File: src/rtl/cache_fill_ctrl.sv
// Direct-mapped cache lookup / 4-word line fill controller between the CPU load port and the array.
// Optional saturating hit/miss counters are enabled with the CACHE_STATS_EN macro.
module cache_fill_ctrl #(
    parameter int WORD_W  = 32,
    parameter int TAG_W   = 3,
    parameter int INDEX_W = 10,
    parameter int OFF_W   = 2,
    parameter int ADDR_W  = TAG_W + INDEX_W + OFF_W
) (
    input  logic                clk,
    input  logic                rst,
    input  logic                cpu_req,
    input  logic [ADDR_W-1:0]   cpu_addr,
    output logic                cpu_busy,
    output logic                cpu_valid,
    output logic [WORD_W-1:0]   cpu_rdata,
    output logic [TAG_W-1:0]    cache_tag,
    output logic [INDEX_W-1:0]  cache_index,
    output logic [OFF_W-1:0]    cache_offset,
    input  logic                cache_hit,
    input  logic [WORD_W-1:0]   cache_rdata,
    output logic                fill_we,
    output logic [4*WORD_W-1:0] fill_line,
    output logic                mm_rd,
    output logic [ADDR_W-1:0]   mm_addr,
    input  logic                mm_ack,
    input  logic [WORD_W-1:0]   mm_rdata
`ifdef CACHE_STATS_EN
    ,
    output logic [31:0]         hit_count,
    output logic [31:0]         miss_count
`endif
);

    typedef enum logic [2:0] {
        ST_IDLE   = 3'd0,
        ST_LOOKUP = 3'd1,
        ST_FILL   = 3'd2,
        ST_WRITE  = 3'd3,
        ST_RESP   = 3'd4
    } state_t;

    state_t                   state_r, state_nxt_s;
    logic [OFF_W-1:0]         wc_r, wc_nxt_s;
    logic [3:0][WORD_W-1:0]   line_r, line_nxt_s;
    logic [TAG_W-1:0]         tag_nxt_s;
    logic [INDEX_W-1:0]       index_nxt_s;
    logic [OFF_W-1:0]         off_nxt_s;
    logic [WORD_W-1:0]        rdata_nxt_s;
    logic [ADDR_W-1:0]        mm_addr_nxt_s;

    // word0 sits in the top slot of the line, so slot index is the bit-inverted word number
    assign fill_line = line_r;

    // next-state and next-output computation
    always_comb begin
        state_nxt_s   = state_r;
        wc_nxt_s      = wc_r;
        line_nxt_s    = line_r;
        tag_nxt_s     = cache_tag;
        index_nxt_s   = cache_index;
        off_nxt_s     = cache_offset;
        rdata_nxt_s   = cpu_rdata;
        mm_addr_nxt_s = mm_addr;
        case (state_r)
            ST_IDLE: begin
                if (cpu_req) begin
                    {tag_nxt_s, index_nxt_s, off_nxt_s} = cpu_addr;
                    state_nxt_s = ST_LOOKUP;
                end else begin
                    state_nxt_s = ST_IDLE;
                end
            end
            ST_LOOKUP: begin
                if (cache_hit) begin
                    rdata_nxt_s = cache_rdata;
                    state_nxt_s = ST_RESP;
                end else begin
                    wc_nxt_s    = {OFF_W{1'b0}};
                    state_nxt_s = ST_FILL;
                end
            end
            ST_FILL: begin
                if (mm_ack) begin
                    line_nxt_s[~wc_r] = mm_rdata;
                    wc_nxt_s          = wc_r + OFF_W'(1);
                    if (&wc_r) begin
                        state_nxt_s = ST_WRITE;
                    end else begin
                        state_nxt_s = ST_FILL;
                    end
                end else begin
                    state_nxt_s = ST_FILL;
                end
            end
            ST_WRITE: begin
                rdata_nxt_s = line_r[~cache_offset];
                state_nxt_s = ST_RESP;
            end
            ST_RESP: begin
                state_nxt_s = ST_IDLE;
            end
            default: begin
                state_nxt_s = ST_IDLE;
            end
        endcase
        if (state_nxt_s == ST_FILL) begin
            mm_addr_nxt_s = {tag_nxt_s, index_nxt_s, wc_nxt_s};
        end else begin
            mm_addr_nxt_s = mm_addr;
        end
    end

    // state and registered outputs
    always_ff @(posedge clk) begin
        if (rst) begin
            state_r      <= ST_IDLE;
            wc_r         <= {OFF_W{1'b0}};
            line_r       <= '0;
            cache_tag    <= {TAG_W{1'b0}};
            cache_index  <= {INDEX_W{1'b0}};
            cache_offset <= {OFF_W{1'b0}};
            cpu_rdata    <= {WORD_W{1'b0}};
            cpu_busy     <= 1'b0;
            cpu_valid    <= 1'b0;
            fill_we      <= 1'b0;
            mm_rd        <= 1'b0;
            mm_addr      <= {ADDR_W{1'b0}};
        end else begin
            state_r      <= state_nxt_s;
            wc_r         <= wc_nxt_s;
            line_r       <= line_nxt_s;
            cache_tag    <= tag_nxt_s;
            cache_index  <= index_nxt_s;
            cache_offset <= off_nxt_s;
            cpu_rdata    <= rdata_nxt_s;
            cpu_busy     <= (state_nxt_s != ST_IDLE);
            cpu_valid    <= (state_nxt_s == ST_RESP);
            fill_we      <= (state_nxt_s == ST_WRITE);
            mm_rd        <= (state_nxt_s == ST_FILL);
            mm_addr      <= mm_addr_nxt_s;
        end
    end

`ifdef CACHE_STATS_EN
    // saturating lookup-outcome counters
    always_ff @(posedge clk) begin
        if (rst) begin
            hit_count  <= 32'd0;
            miss_count <= 32'd0;
        end else if (state_r == ST_LOOKUP) begin
            if (cache_hit) begin
                if (hit_count != 32'hFFFF_FFFF) begin
                    hit_count <= hit_count + 32'd1;
                end
            end else begin
                if (miss_count != 32'hFFFF_FFFF) begin
                    miss_count <= miss_count + 32'd1;
                end
            end
        end
    end
`endif

endmodule

File: config.mk
export PLATFORM = asap7
export DESIGN_NAME = cache_fill_ctrl
export DESIGN_NICKNAME = d
export VERILOG_FILES = /design/src/rtl/cache_fill_ctrl.sv
export SDC_FILE = /design/constraint.sdc
export NUM_CORES = 1
export LEC_CHECK = 0
export CAP_MARGIN = 10
export CORE_UTILIZATION = 63
export CORNER = TC
export CTS_BUF_LIST = BUFx16f_ASAP7_75t_R
export DETAILED_ROUTE_END_ITERATION = 16
export DONT_BUFFER_PORTS = 1
export PLACE_DENSITY = 0.83
export SYNTH_ARGS = -nofsm -noshare
export SYNTH_HDL_FRONTEND = slang
export SYNTH_SLANG_ARGS = --single-unit
File: constraint.sdc
# times in ps, capacitances in fF
create_clock -name clk -period 365 [get_ports clk]
set_input_delay 73 -clock clk [delete_from_list [all_inputs] [get_ports clk]]
set_output_delay 73 -clock clk [all_outputs]
set_load 0.5 [all_outputs]
After elaboration in Yosys (flattened, before gate mapping)

Index checks and enable logic that the tools add are counted.

Register bits after elaboration: 199
Bits in latches: 0
RAM bits: 0
Bits in read-only memories: 0
Input bits: 84
Output and inout bits: 194
Word-level logic and storage cells: 55
Memories kept: 0

Add/subtract/negate cells: 1
Multiply operators: 0
Divide/modulo/power cells: 0
Magnitude comparators: 3
Equal/unequal tests: 7
Shift-type cells: 0
Mux-type cells: 19
Bitwise operators: 2
Reductions and logical operators: 8

Operators with widths:

| operator                                             | number |
|---|---|
| bitwise mux 128 bit                                  | 1 |
| two-way mux 32 bit                                   | 3 |
| binary-select mux 32 bit (select 2 bit)              | 1 |
| demux 32 bit (select 2 bit)                          | 1 |
| case mux 32 bit (2 select lines)                     | 1 |
| two-way mux 10 bit                                   | 2 |
| == test 3 x 2 -> 1 bit (second input constant)       | 4 |
| two-way mux 3 bit                                    | 4 |
| case mux 3 bit (4 select lines)                      | 1 |
| AND reduction 2 bit                                  | 4 |
| < comparator 2 x 3 -> 1 bit (second input constant)  | 2 |
| two-way mux 2 bit                                    | 2 |
| inverter 2 bit                                       | 2 |
| case mux 2 bit (2 select lines)                      | 1 |
| == test 3 x 1 -> 1 bit (second input constant)       | 1 |
| == test 3 bit (second input constant)                | 1 |
| logical NOT 3 bit                                    | 1 |
| nonzero test 3 bit                                   | 1 |
| adder 2 x 1 -> 2 bit (second input constant)         | 1 |
| >= comparator 2 x 1 -> 1 bit (second input constant) | 1 |
| two-way mux 1 bit                                    | 2 |
| inequality test 2 bit (second input constant)        | 1 |
| nonzero test 2 bit                                   | 1 |
| logical AND 1 bit                                    | 1 |

Depth between registers and ports, before layout

Gate-level depths: netlist of the first run.

Depth in word-level cells: 6
Depth in mapped cells: 7
Mapped depth without buffers: 5

Least setup slack after synthesis of the first run

No wires, ideal clock.

Path kind: reg-to-reg
Start point: register state_r[1]
End point: register mm_addr[11]
Setup time: 18.0 ps
Arrival time: 247.4 ps
Required time: 347.0 ps
Setup slack: 99.6 ps
Stages on the path, launching flop included: 7
Buffers on the path: 1
Clock period less this slack: 265.4 ps
Path through: DFFHQNx1 INVx3 AND4x2 AO221x2 BUFx6f AND3x1 AO21x2

Longest elaborated chain between the ends: 3
Elaborated cells between the ends (all ways): 7
Classes of those cells: eq/ne (4); mux (2); reduce/logical (1)

RTL lines:

| what                                           | RTL line | text |
|---|---|---|
| from (decl)                                    | 43       | `state_t state_r, state_nxt_s;` |
| from (signal assigned)                         | 130      | `state_r <= state_nxt_s;` |
| == test 3 x 2 -> 1 bit (tied with other cells) | 65       | `case (state_r)` |
| case mux 3 bit (4 select lines)                | 65       |  |
| == test 3 x 2 -> 1 bit                         | 107      | `if (state_nxt_s == ST_FILL) begin` |
| to (signal assigned)                           | 128      | `mm_addr <= {ADDR_W{1'b0}};` |
| to (signal assigned)                           | 141      | `mm_addr <= mm_addr_nxt_s;` |
| to (decl)                                      | 25       | `output logic [ADDR_W-1:0] mm_addr,` |

Parallel ways exist; a longest one is shown, timed or not.
A chain may end at the register's enable or synchronous reset.

Worst setup path in the final report of the first run

Start point: register state_r[0]
End point: register line_r (netlist bit fill_line[49])

Longest elaborated chain between the ends: 2

RTL lines:

| what                          | RTL line | text |
|---|---|---|
| == test 3 x 2 -> 1 bit        | 65       |  |
| AND reduction 2 bit (no line) | --       |  |
| to (signal assigned)          | 132      | `line_r <= line_nxt_s;` |
| to (decl)                     | 45       | `logic [3:0][WORD_W-1:0] line_r, line_nxt_s;` |

No other way between the ends.

==> impl_results.md, run 1 <==
- DP Area: around 130 µm²
- LEAKAGE: 140.7 nW
- Initial Utilization: 64.42%
- Register area share after synthesis: a little over two fifths
- Fmax: 3117 MHz
- Synth Area per Inst: 0.1247 µm²
- Routed Antenna Nets: 0
- PD cells: 10,420 mW/mm²
- XOR/XNOR Fraction of Synth Area: 0%
- Adder-cell share of the synthesized area: 0%
- Min Hold Slack: 6.303 ps
- Worst setup EP type: flip-flop
- Fin. Hold Viols: 0
- IO Port Bufs: 0
- Dominant cell type by area after synthesis: DFFHQNx1
- First-pass GRT wire length: 4789 µm
- Num CTS Buffers: 17
- Crit path kind: reg -> reg
- Die area: roughly 270 µm²
- Post-synthesis register bit count: 198
- Synth Cell Area: 133.9 µm²
- First-pass iteration count of the detailed router: 4
- Worst Skew: about 6.2 ps
- Post-CTS Setup Bufs: 0
- Most frequent cells in the layout: OA211x2, INVx1, DFFHQNx1
- RSZ-0062 raised after global routing: false
- Fin. max-slew vios: 0
- Die W: 16.58 µm
- Simple-gate share of the synthesized area: 9.843%
- Synth-to-layout area growth: 3.179%
- CP Cell Sequence: INVx1 > OR4x2 > NOR2x2 > BUFx6f > AO21x1 > OA211x2
- Final net count: 1,098
- Netlist cell types: 29
- # hold bufs at CTS: 0
- Crit path largest cell delay: between 70 and 80 ps
- Congestion Overflow GR: 0
- Synth area leaders: DFFHQNx1, OA211x2, AO21x1
- Detailed-route via count: 9,761
- Die Ht: 16.58 µm
- Fin util: 66.47%
- Syn nets: 1,158
- Largest net degree at the start of global routing: 90
- CTS root buffer: BUFx16f
- Commonest non-fill, non-tap cell in the layout: OA211x2
- Final setup vio count: 0
- Clock Pin Slew Worst Setup and Hold Paths: 14 ps
- Startpoint Class: flip-flop
- Share of layout cells above drive strength 1: 31.55%
- Gate Count Post-Synth: around 1,100
- GP Congestion: 0.5743
- Via/cell ratio: 8.615
- Largest family of logic cells by synthesized area: compound AO/OA/AOI/OAI gates
- Rows: 53
- Tcrit/Tclk final: 87.91%
- Fin area: 138.2 µm²
- Status: complete, no violations
- Setup WS post-layout: 44.13 ps
- Yosys warns: 1
- CP arrival: 366 ps
- Slowest cell on crit path: DFFHQNx1
- Worst Tran Pin Value: around 180 ps
- Yosys top cell area share: 43.12%
- Post-CTS sizing: 0
- GRT Total Usage: 13.66%
- CP bufs+invs: 2
- DPL Wire Length: 2208 µm
- Worst slack at placement: 53.42 ps
- Total negative setup slack: 0 ps
- Crit path time final: 320.9 ps
- Cell family with the largest share of critical-path delay: simple AND/OR/NAND/NOR gates
- DRC viols: 0
- Clk sinks: 198
- Max-Cap Viols: 0
- Core Region: about 210 µm²
- Hold Crit Class: in -> reg
- Critical path fanouts, max: 31
- DR iter-0 viols: 223
- IO Count: 278
- Clock Latency Late Sink: 61 ps
- Vias in the first global route: 8,779
- Detailed Route WL: 3198 µm
- # diodes: 0
- Longest Clk Path Bufs: 2
- Compound-Gate Fraction of Synth Area: between 30 and 40%
- CP required: 411 ps
- Relative slew slack: 44.32%
- TritonCTS clock tree: built
- Post-DR wirelength/cell: 2.823 µm
- Max H-tree Level: 4
- Peak VDD IR: 5070 µV
## cells by family after synthesis
| kind of cell | after synthesis |
|---|---|
| AOI/OAI and AO/OA | 422 |
| buffers and inverters | 306 |
| and+or+nand+nor | 148 |
| DFF | 198 |
## final cells by class
cell class	instances	area [µm²]
clock inverters	15	2.581
repair buffers	26	2.741
multi-input cells	570	57.59
clock buffers	17	5.453
well taps	106	3.091
fillers	1032	69.71
inverters	201	8.923
flip-flops and latches	198	57.78
## path summary, 6_finish.rpt
path,from,to,slack [ps],cells past startpoint
hold / removal,rst,state_r[0],6,1
hold reg to reg,cpu_rdata[7],cpu_rdata[7],66,2
setup / recovery,state_r[0],fill_line[49],44,6
setup reg to reg,state_r[0],fill_line[49],44,6
## state kept, by name, indices dropped and copies added (netlist names)
signal        count
cache_tag         3
cpu_rdata        32
fill_line       128
mm_rd             1
cpu_valid         1
wc_r              2
state_r           2
fill_we           1
cache_offset      2
cpu_busy          1
mm_addr          15
cache_index      10
## cell usage after synthesis
cell,instances
AND2x2,3
AND2x4,1
AND3x1,16
AND4x1,1
AND4x2,1
AND5x1,1
AO21x1,166
AO21x2,7
AO221x2,1
AOI211x1,2
AOI21x1,1
BUFx12f,6
BUFx2,74
BUFx3,16
BUFx6f,9
DFFHQNx1,198
INVx1,196
INVx2,3
INVx3,2
NAND2x1,81
NOR2x1,2
NOR2x2,1
OA211x2,241
OA21x2,2
OAI21x1,2
OR2x2,2
OR3x1,37
OR4x1,1
OR4x2,1
## worst reg2reg max path: stages (launching register included)
cell and delay (ps):
DFFHQNx1 71, INVx1 22, OR4x2 59, NOR2x2 42
BUFx6f 41, AO21x1 43, OA211x2 27
## where the power goes
part	internal (W)	switching (W)
Combinational	0.0000542	0.0000658
Sequential	0.000669	0.00000890
Clock	0.000348	0.000293
Total	0.00107	0.000368
## per-stage QoR
step,cells,total power (W)
floorplan,1074,0.0008224
global route,1133,0.001465
detailed placement,1101,0.0008166
finish,1133,0.001440
CTS,1133,0.001441
global placement,1101,0.0008153
## metal layers
metal	GRT usage, %	wire, µm	share of wire (%)
M7	0	0	0
M6	0	0	0
M5	4.602	175	5.5
M4	7.091	526	16
M3	26.38	1457	46
M2	29.09	1039	32
Power figures use the tool's default switching activity.
==> run 2: changes to the inputs <==
--- a/config.mk
+++ b/config.mk
@@ -7,10 +7,10 @@
 export LEC_CHECK = 0
 export CAP_MARGIN = 10
-export CORE_UTILIZATION = 63
+export CORE_UTILIZATION = 30
 export CORNER = TC
 export CTS_BUF_LIST = BUFx16f_ASAP7_75t_R
 export DETAILED_ROUTE_END_ITERATION = 16
 export DONT_BUFFER_PORTS = 1
-export PLACE_DENSITY = 0.83
+export PLACE_DENSITY = 0.48
 export SYNTH_ARGS = -nofsm -noshare
 export SYNTH_HDL_FRONTEND = slang
==> constraint.sdc (replaced) <==
# times in ps, capacitances in fF
create_clock -name clk -period 365 [get_ports clk]
set_input_delay 91.25 -clock clk [delete_from_list [all_inputs] [get_ports clk]]
set_output_delay 91.25 -clock clk [all_outputs]
set_load 0.5 [all_outputs]
==> run 2 against run 1 <==
Against the previous run: register-to-register slack about the same; critical path depth down 1; non-clock buffer count down 4; utilization down 35 points; routed wire length up 29%; critical endpoint is now cpu_rdata[7].
==> impl_results.md, run 2 (synthesized netlist as in run 1, its figures left out) <==
- Status: complete, no violations
- CTS root buffer: BUFx16f
- Pint: 0.001079 W
- Clock Power Share: 44.4%
- # diodes: 0
- Slowest cell on crit path: DFFHQNx3
- Total negative setup slack: 0 ps
- Worst Skew: ~10 ps
- Num CTS Buffers: 17
- Commonest non-fill, non-tap cell in the layout: OA211x2
- Switching share of power: 25.15%
- IO Port Bufs: 0
- Fin util: roughly a third
- CP arrival: between 300 and 400 ps
- Rows: 77
- Post-DR wirelength/cell: 3.496 µm
- Die Ht: 23.13 µm
- Fmax: 3103 MHz
- Detailed Route WL: slightly above 4000 µm
- First-pass iteration count of the detailed router: 3
- Largest net degree at the start of global routing: 73
- IO Count: 278
- Congestion Overflow GR: 0
- PD cells: ~10,000 mW/mm²
- Most frequent cells in the layout: OA211x2, DFFHQNx1, INVx1
- GP Congestion: 0.5563
- Post-CTS Setup Bufs: 0
- Synth-to-layout area growth: 3.092%
- Die W: ~23 µm
- DR iter-0 viols: 246
- FILL cells: 2,026
- Setup WS post-layout: 42.68 ps
- Clk sinks: around 200
- Max H-tree Level: 4
- Clock Pin Slew Worst Setup and Hold Paths: 14 ps
- Detailed-route via count: roughly 9,700
- GRT Total Usage: 9.121%
- Post-CTS sizing: 0
- Share of layout cells above drive strength 1: between 30% and 40%
- TritonCTS clock tree: built
- First-pass GRT wire length: 5721 µm
- Crit path kind: reg -> reg
- Fin. Hold Viols: 0
- Worst slack at placement: ~54 ps
- Relative slew slack: between 30 and 40%
- Final net count: 1,094
- Crit path largest cell delay: 72 ps
- Startpoint Class: flip-flop
- Vias in the first global route: between 8,000 and 9,000
- Hold Crit Class: in -> reg
- WL M2: 1573 µm
- P_sw: 0.0003628 W
- Tcrit/Tclk final: 88.31%
- Crit path time final: 322.3 ps
- LEAKAGE: 139.3 nW
- Routed Antenna Nets: 0
- RSZ-0062 raised after global routing: false
- Flop pwr share: 47.1%
- M3 Wirelength: 1725 µm
- Critical path fanouts, max: 57
- M4 wire length: between 500 and 600 µm
- Core Region: approximately 440 µm²
- # hold bufs at CTS: 0
- CP required: roughly 420 ps
- Clock Latency Late Sink: ~67 ps
- Largest register FFs: ~130
- Combinational Power Share: 8.5%
- Worst Tran Pin Value: 199.8 ps
- Most used cell along the critical path: OA211x2
- Final setup vio count: 0
- DRC viols: 0
- CP Cell Sequence: BUFx6f > OA211x2 > OR3x1 > OA211x2 > AO21x1
- Via/cell ratio: 8.278
- Worst setup EP type: flip-flop
- Die area: about 530 µm²
- Max-Cap Viols: 0
- Initial Utilization: 30.58%
- Peak VDD IR: 5157 µV
- Fin. max-slew vios: 0
- DPL Wire Length: 2696 µm
- Longest Clk Path Bufs: 2
==> run 2: worst paths after layout <==
path / startpoint / to / slack [ps] / cells after the start
worst max register to register: cache_offset[1] / cpu_rdata[7] / 43 / 5
worst min-delay path: rst / state_r[0] / 21 / 1
worst max-delay path: cache_offset[1] / cpu_rdata[7] / 43 / 5
worst min register to register: cpu_rdata[27] / cpu_rdata[27] / 67 / 2
==> run 2: area by class of cell <==
class / instances / area [µm²] / area share (%)
inverters: 201 / 8.923 / 6.464
clock buffers: 18 / 5.774 / 4.183
flip-flops and latches: 198 / 57.78 / 41.86
clock inverters: 14 / 1.210 / 0.8766
repair buffers: 22 / 2.274 / 1.648
multi-input cells: 570 / 57.59 / 41.72
well taps: 154 / 4.491 / 3.253
==> run 2: power groups by stage <==
stage	clock [W]	sequential (W)	combinational [W]
after floorplan	0	0.000697	0.000125
after global routing	0.000670	0.000679	0.000130
after global placement	0	0.000698	0.000123
after CTS	0.000651	0.000680	0.000123
after detailed placement	0	0.000698	0.000123
final	0.000640	0.000679	0.000123
==> run 2: layer usage <==
layer	share of wire (%)	GRT usage, %	vias to the layer above
M5	6.1	3.437	0
M6	0	0	0
M2	38	19.63	5341
M3	42	15.86	670
M1	-	-	3530
M7	0	0	-
M4	14	6.381	202
==> run 2: worst max-delay path, delay by kind of cell (launching register included) <==
family / cells / cell delay [ps]
compound gates: 3 / 125
flops: 1 / 72
simple gates: 1 / 38
buf+inv: 1 / 33
==> run 2: through the flow <==
| stage | area [µm²] | hold slack, ps | power, W | std cells |
|---|---|---|---|---|
| after floorplan | 133.9 | 64.34 | 0.0008224 | 1074 |
| final | 138.0 | 21.11 | 0.001442 | 1177 |
| after detailed placement | 131.1 | 66.83 | 0.0008209 | 1145 |
| after global placement | 131.1 | 66.61 | 0.0008207 | 1145 |
| after global routing | 138.0 | 15.93 | 0.001479 | 1177 |
| after CTS | 138.0 | 14.64 | 0.001454 | 1177 |
